Note: the PDK is modified. The flow below ran on ASAP7 with modified .lib files, in which the cells' delays, pin capacitances and power were randomly rescaled. The results are therefore not those of the original ASAP7. The other PDK files (.lef, .gds, wire RC) are unchanged.

==> src/rtl/tdp_port_arb.sv <==
`default_nettype none
// ============================================================================
// Module   : tdp_port_arb
// Purpose  : Two-requester round-robin arbiter with lock, sharing one memory
//            port. Optional bounds check under macro TDP_ARB_BOUNDS_CHECK_EN.
// Revision : 1.0
// ============================================================================
module tdp_port_arb #(
    parameter int DW    = 16,
    parameter int AW    = 15,
    parameter int DEPTH = 20480
) (
    input  logic          clk,
    input  logic          rst,
    input  logic          req0,
    input  logic          req1,
    input  logic          lock0,
    input  logic          lock1,
    input  logic          we0,
    input  logic          we1,
    input  logic [AW-1:0] addr0,
    input  logic [AW-1:0] addr1,
    input  logic [DW-1:0] wdata0,
    input  logic [DW-1:0] wdata1,
    output logic          gnt0,
    output logic          gnt1,
    output logic [DW-1:0] rdata0,
    output logic [DW-1:0] rdata1,
    output logic          rvalid0,
    output logic          rvalid1,
    output logic          mem_wen,
    output logic [AW-1:0] mem_addr,
    output logic [DW-1:0] mem_din,
    input  logic [DW-1:0] mem_dout,
    output logic          err
);

    localparam logic [1:0] c_S_IDLE = 2'd0;
    localparam logic [1:0] c_S_OWN0 = 2'd1;
    localparam logic [1:0] c_S_OWN1 = 2'd2;

`ifdef TDP_ARB_BOUNDS_CHECK_EN
    localparam bit c_BOUNDS_EN = 1'b1;
`else
    localparam bit c_BOUNDS_EN = 1'b0;
`endif

    localparam logic [AW:0] c_DEPTH = (AW+1)'(DEPTH);

    logic [1:0]    r_state;
    logic [1:0]    w_state_nxt;
    logic          r_prio;
    logic          w_prio_nxt;
    logic          w_gnt0;
    logic          w_gnt1;
    logic          w_any;
    logic          w_we_sel;
    logic [AW-1:0] w_addr_sel;
    logic [DW-1:0] w_wdata_sel;
    logic          w_oob;
    logic [DW-1:0] r_rdata0;
    logic [DW-1:0] r_rdata1;
    logic          r_rvalid0;
    logic          r_rvalid1;
    logic          r_err;

    always_ff @(posedge clk) begin
        if (rst) begin
            r_state <= c_S_IDLE;
            r_prio  <= 1'b0;
        end else begin
            r_state <= w_state_nxt;
            r_prio  <= w_prio_nxt;
        end
    end

    // Locked owner leaves on the first cycle it drops req or lock.
    always_comb begin
        w_state_nxt = r_state;
        w_prio_nxt  = r_prio;
        case (r_state)
            c_S_OWN0: begin
                if (!req0 || !lock0) begin
                    w_state_nxt = c_S_IDLE;
                    w_prio_nxt  = 1'b1;
                end
            end
            c_S_OWN1: begin
                if (!req1 || !lock1) begin
                    w_state_nxt = c_S_IDLE;
                    w_prio_nxt  = 1'b0;
                end
            end
            default: begin
                w_state_nxt = c_S_IDLE;
                if (w_gnt0) begin
                    if (lock0) w_state_nxt = c_S_OWN0;
                    else       w_prio_nxt  = 1'b1;
                end else if (w_gnt1) begin
                    if (lock1) w_state_nxt = c_S_OWN1;
                    else       w_prio_nxt  = 1'b0;
                end
            end
        endcase
    end

    always_comb begin
        w_gnt0 = 1'b0;
        w_gnt1 = 1'b0;
        if (!rst) begin
            case (r_state)
                c_S_OWN0: w_gnt0 = req0;
                c_S_OWN1: w_gnt1 = req1;
                default: begin
                    if (req0 && req1) begin
                        w_gnt0 = ~r_prio;
                        w_gnt1 = r_prio;
                    end else begin
                        w_gnt0 = req0;
                        w_gnt1 = req1;
                    end
                end
            endcase
        end
    end

    assign w_any       = w_gnt0 | w_gnt1;
    assign w_we_sel    = w_gnt1 ? we1    : we0;
    assign w_addr_sel  = w_gnt1 ? addr1  : addr0;
    assign w_wdata_sel = w_gnt1 ? wdata1 : wdata0;
    assign w_oob       = c_BOUNDS_EN && ({1'b0, w_addr_sel} >= c_DEPTH);

    assign mem_wen  = w_any & w_we_sel & ~w_oob;
    assign mem_addr = w_any ? w_addr_sel  : '0;
    assign mem_din  = w_any ? w_wdata_sel : '0;

    always_ff @(posedge clk) begin
        if (rst) begin
            r_rdata0  <= '0;
            r_rdata1  <= '0;
            r_rvalid0 <= 1'b0;
            r_rvalid1 <= 1'b0;
            r_err     <= 1'b0;
        end else begin
            r_rvalid0 <= w_gnt0 & ~we0;
            r_rvalid1 <= w_gnt1 & ~we1;
            if (w_gnt0 && !we0) r_rdata0 <= w_oob ? '0 : mem_dout;
            if (w_gnt1 && !we1) r_rdata1 <= w_oob ? '0 : mem_dout;
            if (w_any && w_oob) r_err <= 1'b1;
        end
    end

    assign gnt0    = w_gnt0;
    assign gnt1    = w_gnt1;
    assign rdata0  = r_rdata0;
    assign rdata1  = r_rdata1;
    assign rvalid0 = r_rvalid0;
    assign rvalid1 = r_rvalid1;
    assign err     = r_err;

endmodule
`default_nettype wire
==> config.mk <==
export PLATFORM = asap7
export DESIGN_NAME = tdp_port_arb
export DESIGN_NICKNAME = d
export VERILOG_FILES = /design/src/rtl/tdp_port_arb.sv
export SDC_FILE = /design/constraint.sdc
export NUM_CORES = 1
export LEC_CHECK = 0
export BUFFER_PORTS_ARGS = -buffer_cell BUFx4_ASAP7_75t_R
export CAP_MARGIN = 20
export CORE_MARGIN = 1.2
export CORE_UTILIZATION = 49
export CORNER = TC
export DETAILED_ROUTE_END_ITERATION = 8
export PLACE_DENSITY = 0.89
export SYNTH_ARGS = -nofsm -noshare
export SYNTH_HDL_FRONTEND = slang
export SYNTH_SLANG_ARGS = --single-unit
export TC_NLDM_LIB_FILES = /design/modified/asap7sc7p5t_AO_RVT_TT_nldm_211120.lib /design/modified/asap7sc7p5t_INVBUF_RVT_TT_nldm_220122.lib /design/modified/asap7sc7p5t_OA_RVT_TT_nldm_211120.lib /design/modified/asap7sc7p5t_SIMPLE_RVT_TT_nldm_211120.lib /design/modified/asap7sc7p5t_SEQ_RVT_TT_nldm_220123.lib
==> constraint.sdc <==
# times in ps, capacitances in fF
create_clock -name clk -period 580 [get_ports clk]
set_input_delay 87 -clock clk [delete_from_list [all_inputs] [get_ports clk]]
set_output_delay 87 -clock clk [all_outputs]
set_load 5 [all_outputs]
==> asap7_excerpts/config.mk <==
# Excerpt of asap7/config.mk
# A value set with ?= is a default, which the design's own settings replace.
export DONT_USE_CELLS          = *x1p*_ASAP7* *xp*_ASAP7*
export DONT_USE_CELLS          += SDF* ICG*
export MIN_ROUTING_LAYER       ?= M2
export MIN_CLK_ROUTING_LAYER   ?= M4
export MAX_ROUTING_LAYER       ?= M7
==> asap7_excerpts/tech.lef <==
# Excerpt of asap7/lef/asap7_tech_1x_201209.lef
LAYER M2
  TYPE ROUTING ;
  DIRECTION HORIZONTAL ;
  WIDTH 0.018 ;
  PITCH 0.045 0.036 ;
END M2
LAYER M3
  TYPE ROUTING ;
  DIRECTION VERTICAL ;
  PITCH 0.036 ;
  WIDTH 0.018 ;
END M3
LAYER M4
  TYPE ROUTING ;
  DIRECTION HORIZONTAL ;
  PITCH 0.048 ;
  WIDTH 0.024 ;
END M4
LAYER M5
  TYPE ROUTING ;
  DIRECTION VERTICAL ;
  PITCH 0.048 ;
  WIDTH 0.024 ;
END M5
LAYER M6
  TYPE ROUTING ;
  DIRECTION HORIZONTAL ;
  PITCH 0.064 ;
  WIDTH 0.032 ;
END M6
LAYER M7
  TYPE ROUTING ;
  DIRECTION VERTICAL ;
  PITCH 0.064 ;
  WIDTH 0.032 ;
  TYPE ROUTING ;
  DIRECTION VERTICAL ;
END M7
# Excerpt of asap7/lef/asap7sc7p5t_28_R_1x_220121a.lef
SITE asap7sc7p5t
  CLASS CORE ;
  SIZE 0.054 BY 0.270 ;
END asap7sc7p5t
==> asap7_excerpts/setRC.tcl <==
# Excerpt of asap7/setRC.tcl
# Resistance in kohm and capacitance in fF, per um of wire. Final timing uses extracted values instead.
set_layer_rc -layer M2 -resistance 4.62311E-02 -capacitance 1.84542E-01
set_layer_rc -layer M3 -resistance 3.63251E-02 -capacitance 1.53955E-01
set_layer_rc -layer M4 -resistance 2.03083E-02 -capacitance 1.89434E-01
set_layer_rc -layer M5 -resistance 1.93005E-02 -capacitance 1.71593E-01
set_layer_rc -layer M6 -resistance 1.18619E-02 -capacitance 1.76146E-01
set_layer_rc -layer M7 -resistance 1.25311E-02 -capacitance 1.47030E-01
set_wire_rc -signal -resistance 3.23151E-02 -capacitance 1.73323E-01
set_wire_rc -clock -resistance 5.13971E-02 -capacitance 1.44549E-01
==> asap7_excerpts/modified/cells.lib <==
/* Modified .lib (not the original ASAP7 values) */
/* An excerpt, not the whole library; the values are the modified ones that the flow read. Cells:
   for some kinds of gate, the type with the most instances after synthesis. It also covers part of
   the worst setup path after synthesis. Delay tables are given for some arcs of that path, cut to
   the rows and columns near its slews and loads. Of an arc's conditions, only those that set its
   delay on the path are kept. Further tables are examples, with their first few index points only.
   Units and nominal conditions, the same in each file, are given once. Everything else is left out.
   */
/* /design/modified/asap7sc7p5t_AO_RVT_TT_nldm_211120.lib (modified) */
library (asap7sc7p5t_AO_RVT_TT_nldm_211120) {
  delay_model : table_lookup;
  capacitive_load_unit (1,ff);
  leakage_power_unit : "1pW";
  time_unit : "1ps";
  voltage_unit : "1V";
  nom_voltage : 0.7;
  lu_table_template (delay_template_7x7_x1) {
    variable_1 : input_net_transition;
    variable_2 : total_output_net_capacitance;
  }
  power_lut_template (power_template_7x7_x1) {
    variable_1 : input_transition_time;
    variable_2 : total_output_net_capacitance;
  }
  cell (AO22x2_ASAP7_75t_R) {
    area : 0.1458;
    leakage_power () {
      value : 180.452;
    }
    pin (Y) {
      direction : output;
      function : "(A1 * A2) + (B1 * B2)";
      max_capacitance : 92.16;
      timing () {
        related_pin : "A2";
        timing_sense : positive_unate;
        timing_type : combinational;
        when : "(A1 * !B1 * B2)";
        cell_rise (delay_template_7x7_x1) {
          index_1 ("10, 20, 40, 80");
          index_2 ("1.44, 2.88, 5.76");
          values ( \
            "29.072, 33.7317, 41.6968", \
            "33.124, 37.7717, 45.7279", \
            "40.1879, 44.886, 52.8639", \
            "50.148, 54.9583, 63.0888" \
          );
        }
      }
      internal_power () {
        related_pin : "B2";
        when : "(!A1 * !A2 * B1)";
        rise_power (power_template_7x7_x1) {
          index_1 ("5, 10");
          index_2 ("1.44, 2.88");
          values ( \
            "0.199922, 0.209693", \
            "0.19526, 0.204368" \
          );
        }
      }
    }
    pin (A1) {
      direction : input;
      capacitance : 0.459175;
    }
    pin (A2) {
      direction : input;
      capacitance : 0.50281;
    }
    pin (B1) {
      direction : input;
      capacitance : 0.491498;
    }
    pin (B2) {
      direction : input;
      capacitance : 0.526402;
    }
  }
}
/* /design/modified/asap7sc7p5t_INVBUF_RVT_TT_nldm_220122.lib (modified) */
library (asap7sc7p5t_INVBUF_RVT_TT_nldm_211120) {
  lu_table_template (delay_template_7x7_x1) {
    variable_1 : input_net_transition;
    variable_2 : total_output_net_capacitance;
  }
  cell (BUFx2_ASAP7_75t_R) {
    area : 0.0729;
    leakage_power () {
      value : 155.526;
    }
    pin (Y) {
      direction : output;
      function : "A";
      max_capacitance : 92.16;
    }
    pin (A) {
      direction : input;
      capacitance : 0.518251;
    }
  }
  cell (BUFx3_ASAP7_75t_R) {
    area : 0.08748;
    pin (Y) {
      direction : output;
      function : "A";
      max_capacitance : 92.16;
      timing () {
        related_pin : "A";
        timing_sense : positive_unate;
        timing_type : combinational;
        cell_rise (delay_template_7x7_x1) {
          index_1 ("10, 20, 40, 80");
          index_2 ("5.76, 11.52, 23.04");
          values ( \
            "20.638, 27.4977, 40.8622", \
            "23.4561, 30.2422, 43.6116", \
            "28.1267, 34.9984, 48.3535", \
            "34.4155, 41.2925, 54.6725" \
          );
        }
        cell_fall (delay_template_7x7_x1) {
          index_1 ("5, 10");
          index_2 ("2.88, 5.76, 11.52");
          values ( \
            "16.414, 19.6841, 25.4696", \
            "17.8928, 21.1615, 26.9667" \
          );
        }
      }
    }
    pin (A) {
      direction : input;
      capacitance : 0.610702;
    }
  }
  cell (INVx1_ASAP7_75t_R) {
    area : 0.04374;
    leakage_power () {
      value : 32.7416;
    }
    pin (Y) {
      direction : output;
      function : "!A";
      max_capacitance : 46.08;
      timing () {
        related_pin : "A";
        timing_sense : negative_unate;
        timing_type : combinational;
        cell_rise (delay_template_7x7_x1) {
          index_1 ("5, 10, 20");
          index_2 ("0.72, 1.44, 2.88, 5.76");
          values ( \
            "7.04529, 10.0381, 15.887, 27.5151", \
            "8.87335, 11.8482, 17.6592, 29.3128", \
            "11.8251, 15.574, 21.5879, 33.1067" \
          );
        }
      }
    }
    pin (A) {
      direction : input;
      capacitance : 0.539337;
    }
  }
}
/* /design/modified/asap7sc7p5t_OA_RVT_TT_nldm_211120.lib (modified) */
library (asap7sc7p5t_OA_RVT_TT_nldm_211120) {
  lu_table_template (delay_template_7x7_x1) {
    variable_1 : input_net_transition;
    variable_2 : total_output_net_capacitance;
  }
  power_lut_template (power_template_7x7_x1) {
    variable_1 : input_transition_time;
    variable_2 : total_output_net_capacitance;
  }
  cell (OA211x2_ASAP7_75t_R) {
    area : 0.11664;
    leakage_power () {
      value : 118.834;
    }
    pin (Y) {
      direction : output;
      function : "(A1 * B * C) + (A2 * B * C)";
      max_capacitance : 92.16;
      timing () {
        related_pin : "A1";
        timing_sense : positive_unate;
        timing_type : combinational;
        cell_rise (delay_template_7x7_x1) {
          index_1 ("5, 10, 20");
          index_2 ("1.44, 2.88");
          values ( \
            "24.4862, 28.3831", \
            "25.7977, 29.6995", \
            "28.6786, 32.5662" \
          );
        }
      }
      internal_power () {
        related_pin : "C";
        when : "(!A1 * A2 * B)";
        rise_power (power_template_7x7_x1) {
          index_1 ("5, 10, 20");
          index_2 ("1.44, 2.88");
          values ( \
            "0.286448, 0.295857", \
            "0.283448, 0.293069", \
            "0.281311, 0.290194" \
          );
        }
      }
    }
    pin (A1) {
      direction : input;
      capacitance : 0.356307;
    }
    pin (A2) {
      direction : input;
      capacitance : 0.377343;
    }
    pin (B) {
      direction : input;
      capacitance : 0.287483;
    }
    pin (C) {
      direction : input;
      capacitance : 0.295251;
    }
  }
}
/* /design/modified/asap7sc7p5t_SIMPLE_RVT_TT_nldm_211120.lib (modified) */
library (asap7sc7p5t_SIMPLE_RVT_TT_nldm_211120) {
  lu_table_template (delay_template_7x7_x1) {
    variable_1 : input_net_transition;
    variable_2 : total_output_net_capacitance;
  }
  cell (AND2x2_ASAP7_75t_R) {
    area : 0.08748;
    leakage_power () {
      value : 134.807;
    }
    pin (Y) {
      direction : output;
      function : "(A * B)";
      max_capacitance : 92.16;
      timing () {
        related_pin : "A";
        timing_sense : positive_unate;
        timing_type : combinational;
        cell_rise (delay_template_7x7_x1) {
          index_1 ("5, 10, 20");
          index_2 ("1.44, 2.88, 5.76");
          values ( \
            "22.9573, 27.1906, 34.5455", \
            "24.3883, 28.6088, 35.9921", \
            "27.1157, 31.329, 38.6934" \
          );
        }
      }
    }
    pin (A) {
      direction : input;
      capacitance : 0.488159;
    }
    pin (B) {
      direction : input;
      capacitance : 0.531585;
    }
  }
  cell (MAJx2_ASAP7_75t_R) {
    area : 0.13122;
    leakage_power () {
      value : 210.406;
    }
    pin (Y) {
      direction : output;
      function : "(A * B) + (A * C) + (B * C)";
      max_capacitance : 92.16;
      timing () {
        related_pin : "A";
        timing_sense : positive_unate;
        timing_type : combinational;
        cell_rise (delay_template_7x7_x1) {
          index_1 ("5, 10");
          index_2 ("1.44, 2.88");
          values ( \
            "17.4452, 20.5408", \
            "18.6327, 21.7222" \
          );
        }
      }
    }
    pin (A) {
      direction : input;
      capacitance : 0.496023;
    }
    pin (B) {
      direction : input;
      capacitance : 0.935999;
    }
    pin (C) {
      direction : input;
      capacitance : 0.795978;
    }
  }
  cell (NAND2x1_ASAP7_75t_R) {
    area : 0.08748;
    leakage_power () {
      value : 69.339;
    }
    pin (Y) {
      direction : output;
      function : "(!A) + (!B)";
      max_capacitance : 46.08;
      timing () {
        related_pin : "B";
        timing_sense : negative_unate;
        timing_type : combinational;
        cell_fall (delay_template_7x7_x1) {
          index_1 ("5, 10, 20, 40");
          index_2 ("0.72, 1.44");
          values ( \
            "7.43542, 9.87214", \
            "9.28385, 11.7129", \
            "11.646, 14.944", \
            "14.7102, 19.2651" \
          );
        }
      }
    }
    pin (A) {
      direction : input;
      capacitance : 0.841656;
    }
    pin (B) {
      direction : input;
      capacitance : 0.841781;
    }
  }
  cell (NOR2x1_ASAP7_75t_R) {
    area : 0.08748;
    leakage_power () {
      value : 85.3453;
    }
    pin (Y) {
      direction : output;
      function : "(!A * !B)";
      max_capacitance : 46.08;
      timing () {
        related_pin : "A";
        timing_sense : negative_unate;
        timing_type : combinational;
        cell_rise (delay_template_7x7_x1) {
          index_1 ("5, 10");
          index_2 ("0.72, 1.44, 2.88");
          values ( \
            "9.02126, 11.7484, 17.1208", \
            "10.4828, 13.2314, 18.6318" \
          );
        }
      }
    }
    pin (A) {
      direction : input;
      capacitance : 0.821115;
    }
    pin (B) {
      direction : input;
      capacitance : 0.834088;
    }
  }
  cell (OR2x2_ASAP7_75t_R) {
    area : 0.08748;
    pin (Y) {
      direction : output;
      function : "(A) + (B)";
      max_capacitance : 92.16;
      timing () {
        related_pin : "A";
        timing_sense : positive_unate;
        timing_type : combinational;
        cell_fall (delay_template_7x7_x1) {
          index_1 ("10, 20, 40");
          index_2 ("1.44, 2.88, 5.76");
          values ( \
            "16.7732, 19.1012, 22.9705", \
            "18.5432, 20.8726, 24.7394", \
            "21.7035, 24.0526, 27.9618" \
          );
        }
      }
    }
    pin (A) {
      direction : input;
      capacitance : 0.557389;
    }
    pin (B) {
      direction : input;
      capacitance : 0.57284;
    }
  }
  cell (OR3x1_ASAP7_75t_R) {
    area : 0.08748;
    leakage_power () {
      value : 57.2962;
    }
    pin (Y) {
      direction : output;
      function : "(A) + (B) + (C)";
      max_capacitance : 46.08;
    }
    pin (A) {
      direction : input;
      capacitance : 0.65066;
    }
    pin (B) {
      direction : input;
      capacitance : 0.608368;
    }
    pin (C) {
      direction : input;
      capacitance : 0.608683;
    }
  }
  cell (TIELOx1_ASAP7_75t_R) {
    area : 0.04374;
    leakage_power () {
      value : 0.993354;
    }
    pin (L) {
      direction : output;
      function : "0";
    }
  }
  cell (XOR2x2_ASAP7_75t_R) {
    area : 0.16038;
    leakage_power () {
      value : 263.225;
    }
    pin (Y) {
      direction : output;
      function : "(A * !B) + (!A * B)";
      max_capacitance : 92.16;
      timing () {
        related_pin : "A";
        timing_sense : positive_unate;
        timing_type : combinational;
        when : "!B";
        cell_rise (delay_template_7x7_x1) {
          index_1 ("5, 10");
          index_2 ("1.44, 2.88");
          values ( \
            "14.7823, 17.2893", \
            "15.5564, 18.0617" \
          );
        }
      }
    }
    pin (A) {
      direction : input;
      capacitance : 0.994504;
    }
    pin (B) {
      direction : input;
      capacitance : 1.04979;
    }
  }
}
/* /design/modified/asap7sc7p5t_SEQ_RVT_TT_nldm_220123.lib (modified) */
library (asap7sc7p5t_SEQ_RVT_TT_nldm_220123) {
  lu_table_template (delay_template_7x7) {
    variable_1 : input_net_transition;
    variable_2 : total_output_net_capacitance;
  }
  power_lut_template (passive_power_template_7x1) {
    variable_1 : input_transition_time;
  }
  cell (DFFHQNx1_ASAP7_75t_R) {
    area : 0.2916;
    leakage_power () {
      value : 225.142;
    }
    pin (QN) {
      direction : output;
      function : "IQN";
      max_capacitance : 46.08;
      timing () {
        related_pin : "CLK";
        timing_sense : non_unate;
        timing_type : rising_edge;
        cell_rise (delay_template_7x7) {
          index_1 ("5, 10, 20");
          index_2 ("0.72, 1.44, 2.88");
          values ( \
            "54.3873, 60.0399, 69.2461", \
            "56.3891, 62.0481, 71.2562", \
            "60.1687, 65.8293, 75.0365" \
          );
        }
      }
    }
    pin (CLK) {
      direction : input;
      capacitance : 0.474736;
      internal_power () {
        when : "(!D * !QN)";
        fall_power (passive_power_template_7x1) {
          index_1 ("5, 10, 20");
          values ( \
            "0.539407, 0.536181, 0.530636" \
          );
        }
      }
    }
    pin (D) {
      direction : input;
      capacitance : 0.558822;
    }
    ff (IQN,IQNN) {
      clocked_on : "CLK";
      next_state : "!D";
    }
  }
}
The following results are with the modified .lib, not the original.
# Yosys cells after proc, flatten, opt, wreduce, memory -nomap -nowiden
# Index checks and enable logic that the tools add are counted.
[op_classes]
n_bitwise = 7
n_reduce_logical = 14
eq_ne = 6
mux = 25
[ops]
columns = ["cell", "count"]
rows = [
  ["16-bit two-way mux", 2],
  ["15-bit two-way mux", 2],
  ["1-bit two-way mux", 12],
  ["2-bit two-way mux", 5],
  ["1-bit zero test", 6],
  ["1-bit one-hot mux with 2 select lines", 3],
  ["5-bit AND reduction", 1],
  ["2-bit != test, second input constant", 2],
  ["4-bit by 1-bit != test with 1-bit output, second input constant", 1],
  ["4-bit by 2-bit != test with 1-bit output, second input constant", 1],
  ["2-bit one-hot mux with 2 select lines", 1],
  ["4-bit nonzero test", 1],
  ["1-bit bitwise AND", 3],
  ["1-bit logical AND", 3],
  ["1-bit NOT", 3],
  ["2-bit by 1-bit == test with 1-bit output, second input constant", 1],
  ["2-bit == test, second input constant", 1],
  ["1-bit logical OR", 2],
  ["2-bit AND reduction", 1],
  ["1-bit bitwise OR", 1],
]
[totals]
inputBits = 86
output_inout_bits = 69
reg_bits = 37
elab_cells = 58

# Depth between registers and ports, before layout
[depth]
depth_word = 7
ltp_mapped = 9
depth_no_buf = 6

# Least setup slack after synthesis
# Ideal clock, no wire load.
[synth_timing]
path_type = "input -> output"
startpoint = "in rst"
endpoint = "out mem_addr[10]"
path_stages = 8
slack_ps = 227.8
path_buffers = 3
required_time_ps = 493.0
arrival_time_ps = 265.2
cell_sequence = "INVx1 -> BUFx2 -> NAND2x1 -> OR2x2 -> BUFx3 -> INVx1 -> BUFx3 -> AO22x2"
[synth_via]
elab_chain_len = 3
elab_cells_between_ends = 5
cone_classes = "mux (4); bitwise (1)"
[synth_rtl]
columns = ["element", "line", "rtl"]
rows = [
  ["from (decl)", "14", "input logic rst,"],
  ["1-bit two-way mux *", "110", "if (!rst) begin"],
  ["via gnt1", "26", "output logic gnt1,"],
  ["15-bit two-way mux or 1-bit bitwise OR (tied branches)", "129, 127", ""],
  ["15-bit two-way mux *", "134", "assign mem_addr = w_any ? w_addr_sel : '0;"],
  ["to (decl)", "32", "output logic [AW-1:0] mem_addr,"],
]
# Mark *: on every way through the listed nets, which the timed path passes. The rest lies on a longest branch.

# Worst setup path in the final report
[layout_timing]
startpoint = "reg r_state[0]"
endpoint = "out mem_din[2]"
[layout_via]
elab_chain_len = 5
elab_cells_between_ends = 9
cone_classes = "eq/ne (2); mux (6); bitwise (1)"
[layout_rtl]
columns = ["element", "line", "rtl"]
rows = [
  ["from (decl)", "50", "logic [1:0] r_state;"],
  ["from (signal assigned)", "69", "r_state <= c_S_IDLE;"],
  ["from (signal assigned)", "72", "r_state <= w_state_nxt;"],
  ["2-bit == test or 2-bit by 1-bit == test with 1-bit output (tied branches)", "111", "case (r_state)"],
  ["1-bit one-hot mux with 2 select lines", "111", ""],
  ["1-bit two-way mux", "110", ""],
  ["16-bit two-way mux or 1-bit bitwise OR (tied branches)", "130, 127", ""],
  ["16-bit two-way mux *", "135", "assign mem_din = w_any ? w_wdata_sel : '0;"],
  ["to (decl)", "33", "output logic [DW-1:0] mem_din,"],
]
# Every way passes the cells marked *; elsewhere a longest branch is shown, timed or not.

# Use of the excerpt's cells after synthesis
[synth_cells_by_type]
columns = ["cell", "count", "total_area_um2"]
rows = [
  ["INVx1", 40, 1.750],
  ["DFFHQNx1", 37, 10.789],
  ["BUFx2", 37, 2.697],
  ["OA211x2", 35, 4.082],
  ["AO22x2", 29, 4.228],
  ["OR3x1", 17, 1.487],
  ["OR2x2", 16, 1.400],
  ["AND2x2", 3, 0.262],
  ["BUFx3", 3, 0.262],
  ["NAND2x1", 3, 0.262],
  ["MAJx2", 2, 0.262],
  ["NOR2x1", 2, 0.175],
  ["XOR2x2", 1, 0.160],
  ["TIELOx1", 1, 0.044],
  ["types not in the excerpt (14)", 31, 4.228],
  ["total", 257, 32.091],
]

# Worst setup path after synthesis, arc by arc
# Ideal clock, no wire load.
[synth_launch]
path_type = "input -> output"
port_arrival_ps = 87.0
[synth_arcs]
columns = ["cell", "pins", "edge_in_out", "input_transition_ps", "fanout", "load_cap_fF", "arc_delay_ps"]
rows = [
  ["INVx1", "A->Y", "fall->rise", 0.0, 2, 1.36, 7.9],
  ["BUFx2", "A->Y", "rise->rise", 13.9, 10, 4.28, 23.0],
  ["NAND2x1", "B->Y", "rise->fall", 19.7, 2, 1.17, 13.6],
  ["OR2x2", "A->Y", "fall->fall", 15.6, 1, 0.61, 16.4],
  ["BUFx3", "A->Y", "fall->fall", 5.7, 9, 5.54, 19.7],
  ["INVx1", "A->Y", "fall->rise", 14.8, 7, 3.16, 20.7],
  ["BUFx3", "A->Y", "rise->rise", 31.2, 10, 9.47, 30.5],
  ["AO22x2", "A2->Y", "rise->rise", 27.8, 1, 5.00, 46.4],
]
[synth_capture]
arrival_time_ps = 265.2
required_time_ps = 493.0
slack_ps = 227.8

The following results are with the modified .lib, not the original.
==> results.py <==
metrics = {
    "outcome": {
        "status": "finished, final reports clean",
    },
    "worst_setup_path": {
        "cpPeakStageDelay_ps": 85,
        "start_kind": "flip-flop",
        "cp_max_fo": 34,
        "worst_r2r_path_depth": 5,
        "path_common_cell": "INVx1",
        "crit_required_ps": 493,
        "worst-setup-path-type": "reg2out",
        "arrival_ps": 345,
        "crit_chain": "INVx1 > MAJx2 > OR2x2 > INVx1 > BUFx3 > AO22x1 > BUFx4",
        "cp_slowest_cell": "DFFHQNx1",
        "reg2reg_slack_ps": 281,
        "reg2reg_to": "rdata0[15]$_SDFFE_PP0P_",
        "crit_path_end_kind": "output pin",
        "reg2reg_from": "r_state[1]$_SDFFE_PP0P_",
        "setup.worst_path.start": "r_state[0]$_SDFFE_PP0P_",
    },
    "route": {
        "drt-total-wl_um": 900,
        "drcViolationCount": 0,
        "via_per_inst": 6.54,
        "drtAntennaViolNets": 0,
        "wl_per_cell_um": 2.12,
        "drtPass1Iterations": 3,
        "drt-initial-drc-count": 61,
        "num_vias": 2778,
    },
    "cells_and_area": {
        "diodes": 0,
        "final_nets": 453,
        "finalNonFillerCells": 425,
        "syn_to_final_growth_pct": 41.3,
        "design_area_um2": 45.3,
        "layout-drive-gt1-share_pct": 69.8,
    },
    "power_and_ir_drop": {
        "vdd_ir_drop_max_uv": 1350,
        "cellLeakagePower_nw": 47.6,
        "clockPowerShare_pct": 18.4,
        "power.internal_uw": 146,
        "seqPwrFrac_pct": 37.5,
        "p_switching_uw": 63.5,
        "p_sw_share_pct": 30.3,
        "comb_power_share_pct": 44.1,
        "power.total_uw": 209,
        "p_per_area_nw_per_um2": 4620,
    },
    "clock_network": {
        "cts_setup_buffers": 0,
        "clkTransAtPathRegs_ps": 28,
        "hold_buffers": 0,
        "htreeDepth": 2,
        "cts.path.max_buffers": 2,
        "root_buffer": "BUFx2",
        "numCtsBuffers": 5,
        "clkSinkCount": 37,
        "clock_latency_ps": 44,
        "cts_tree": "built",
        "cts_resized": 0,
    },
    "timing": {
        "fin_ws_ps": 148,
        "fin_setup_tns_ps": 0,
        "maxSlewViolCount": 0,
        "final.min_clock_period_ps": 432,
        "hold_viol": 0,
        "period_share_pct": 74.5,
        "setup_violations": 0,
        "max-slew-margin-rel_pct": 70.7,
        "tightest_slew_ps": 93.6,
        "fmax_mhz": 2310,
        "fin_worst_skew_ps": 2.75,
        "rsz0062_at_grt": "no",
    },
    "die": {
        "initial_core_util_pct": 50.9,
        "fp.dieH_um": 10.5,
        "ios": 155,
        "design.die.area_um2": 110,
        "core_area_um2": 63.0,
        "die_x_um": 10.5,
        "num_rows": 29,
    },
    "hold_path": {
        "worstHoldEndpoint": "r_prio$_SDFFE_PP0P_",
        "min_path_type": "in2reg",
        "hold_start": "rst",
        "hold-path-cell-count": 3,
    },
    "placed_design": {
        "dp_cells": 418,
        "gp_congestion": 0.614,
        "numPortBuffers": 153,
        "postPlaceCellArea_um2": 44.8,
        "post-place-ws_ps": 181,
        "place_hpwl_um": 740,
    },
    "yosys": {
        "yosysWarnings": 1,
        "synth.avg_cell_area_um2": 0.125,
        "syn_inst": 257,
        "ys_ff_latch": 37,
        "yosys.cell_types.count": 28,
        "ys_seq_area_share_pct": 33.6,
        "syn_nets": 343,
        "syn_area_um2": 32.1,
    },
    "global_routing": {
        "grt_overflow_total": 0,
        "grt_max_degree": 38,
        "gr-usage-all-layers_pct": 9.87,
        "grt_pass1_vias": 2658,
        "grt_pass1_wl_um": 1370,
    },
    "run": {
        "max-cap-violations": 0,
    },
}
==> sequential cells by signal, summed over array words and instances (netlist names) <==
| name | count |
|---|---|
| rdata1 | 16 |
| rvalid1 | 1 |
| r_state | 2 |
| rvalid0 | 1 |
| r_prio | 1 |
| rdata0 | 16 |
==> cells by family after synthesis <==
family	after synthesis	synth area share, %
AOI/OAI and AO/OA	78	32.0
xor gates and xnor gates	1	0.500
other	1	0.136
and+or+nand+nor	43	11.8
adders and majority gates	2	0.818
DFF	37	33.6
buffers and inverters	95	21.2
==> critical path, delay by kind of cell, from the launching register on <==
family                   cells  cell delay [ps]
AO/OA/AOI/OAI                1               43
adder cells (fa/ha/maj)      1               27
buffers and inverters        4              110
flip-flops                   1               85
AND/OR/NAND/NOR              1               30
==> layout make-up <==
cell class	instances	area, µm²
multi-input combinational	124	14.5
timing repair buffer	156	15.9
clock buffer	5	0.365
inverter	42	1.94
sequential	37	10.8
tap	58	1.69
fill	351	17.7
clock inverter	2	0.160
tie	1	0.0437
==> cells in the final DEF (no fill, tap or decap) <==
master	synthesis	final
AND2x2	3	3
AND3x1	1	1
AO211x2	1	1
AO21x1	1	1
AO221x1	1	1
AO22x1	3	3
AO22x2	29	29
AO31x2	1	1
AOI21x1	2	2
AOI221x1	1	1
BUFx2	37	5
BUFx3	3	3
BUFx4	0	153
DFFHQNx1	37	37
INVx1	40	40
INVx3	0	1
INVx4	1	2
INVx5	1	1
MAJx2	2	2
NAND2x1	3	3
NOR2x1	2	2
OA211x2	35	35
OA21x2	3	3
OAI21x1	1	1
OR2x2	16	16
OR3x1	17	17
OR4x1	1	1
TIELOx1	1	1
XOR2x2	1	1
==> power by group through the flow <==
stage | sequential, mW | combinational (mW) | clock (mW)
after detailed placement | 0.0817 | 0.0925 | 0
after CTS | 0.0786 | 0.0927 | 0.0385
after global placement | 0.0816 | 0.0920 | 0
after floorplan | 0.0812 | 0.0576 | 0
final | 0.0786 | 0.0923 | 0.0386
after global routing | 0.0788 | 0.0951 | 0.0408
==> metal layers <==
metal	wire length, µm	track usage [%]	up-vias
M1	-	-	1065
M2	271	18.9	1322
M3	374	17.3	259
M4	107	4.60	132
M5	146	8.37	0
M6	0	0	0
M7	0	0	-
==> synth_stat cells (all sizes together) <==
library cell,count,area share (%)
BUF,53,15
INV,42,6.0
DFFHQN,37,34
OA211,35,13
AO22,32,14
OR3,17,4.6
OR2,16,4.4
AND2,3,0.82
NAND2,3,0.82
OA21,3,0.95
AOI21,2,0.73
MAJ,2,0.82
NOR2,2,0.55
AND3,1,0.27
AO211,1,0.73
AO21,1,0.27
AO221,1,0.45
AO31,1,0.73
AOI221,1,0.64
OAI21,1,0.36
OR4,1,0.32
TIELO,1,0.14
XOR2,1,0.50
==> how the worst max path moves through the flow <==
| stage | endpoint |
|---|---|
| after CTS | mem_din[2] |
| after global routing | mem_din[3] |
| after detailed placement | mem_din[2] |
| after floorplan | mem_addr[10] |
| final | mem_din[2] |
| after global placement | mem_wen |
==> metrics by stage <==
step	hold WS [ps]	util, %
2_1_floorplan	97.6	-
3_3_place_gp	78.8	71.1
3_5_place_dp	78.9	71.1
4_1_cts	67.5	72.0
5_1_grt	65.8	72.0
6_report	68.1	72.0
Power figures use the tool's default switching activity.
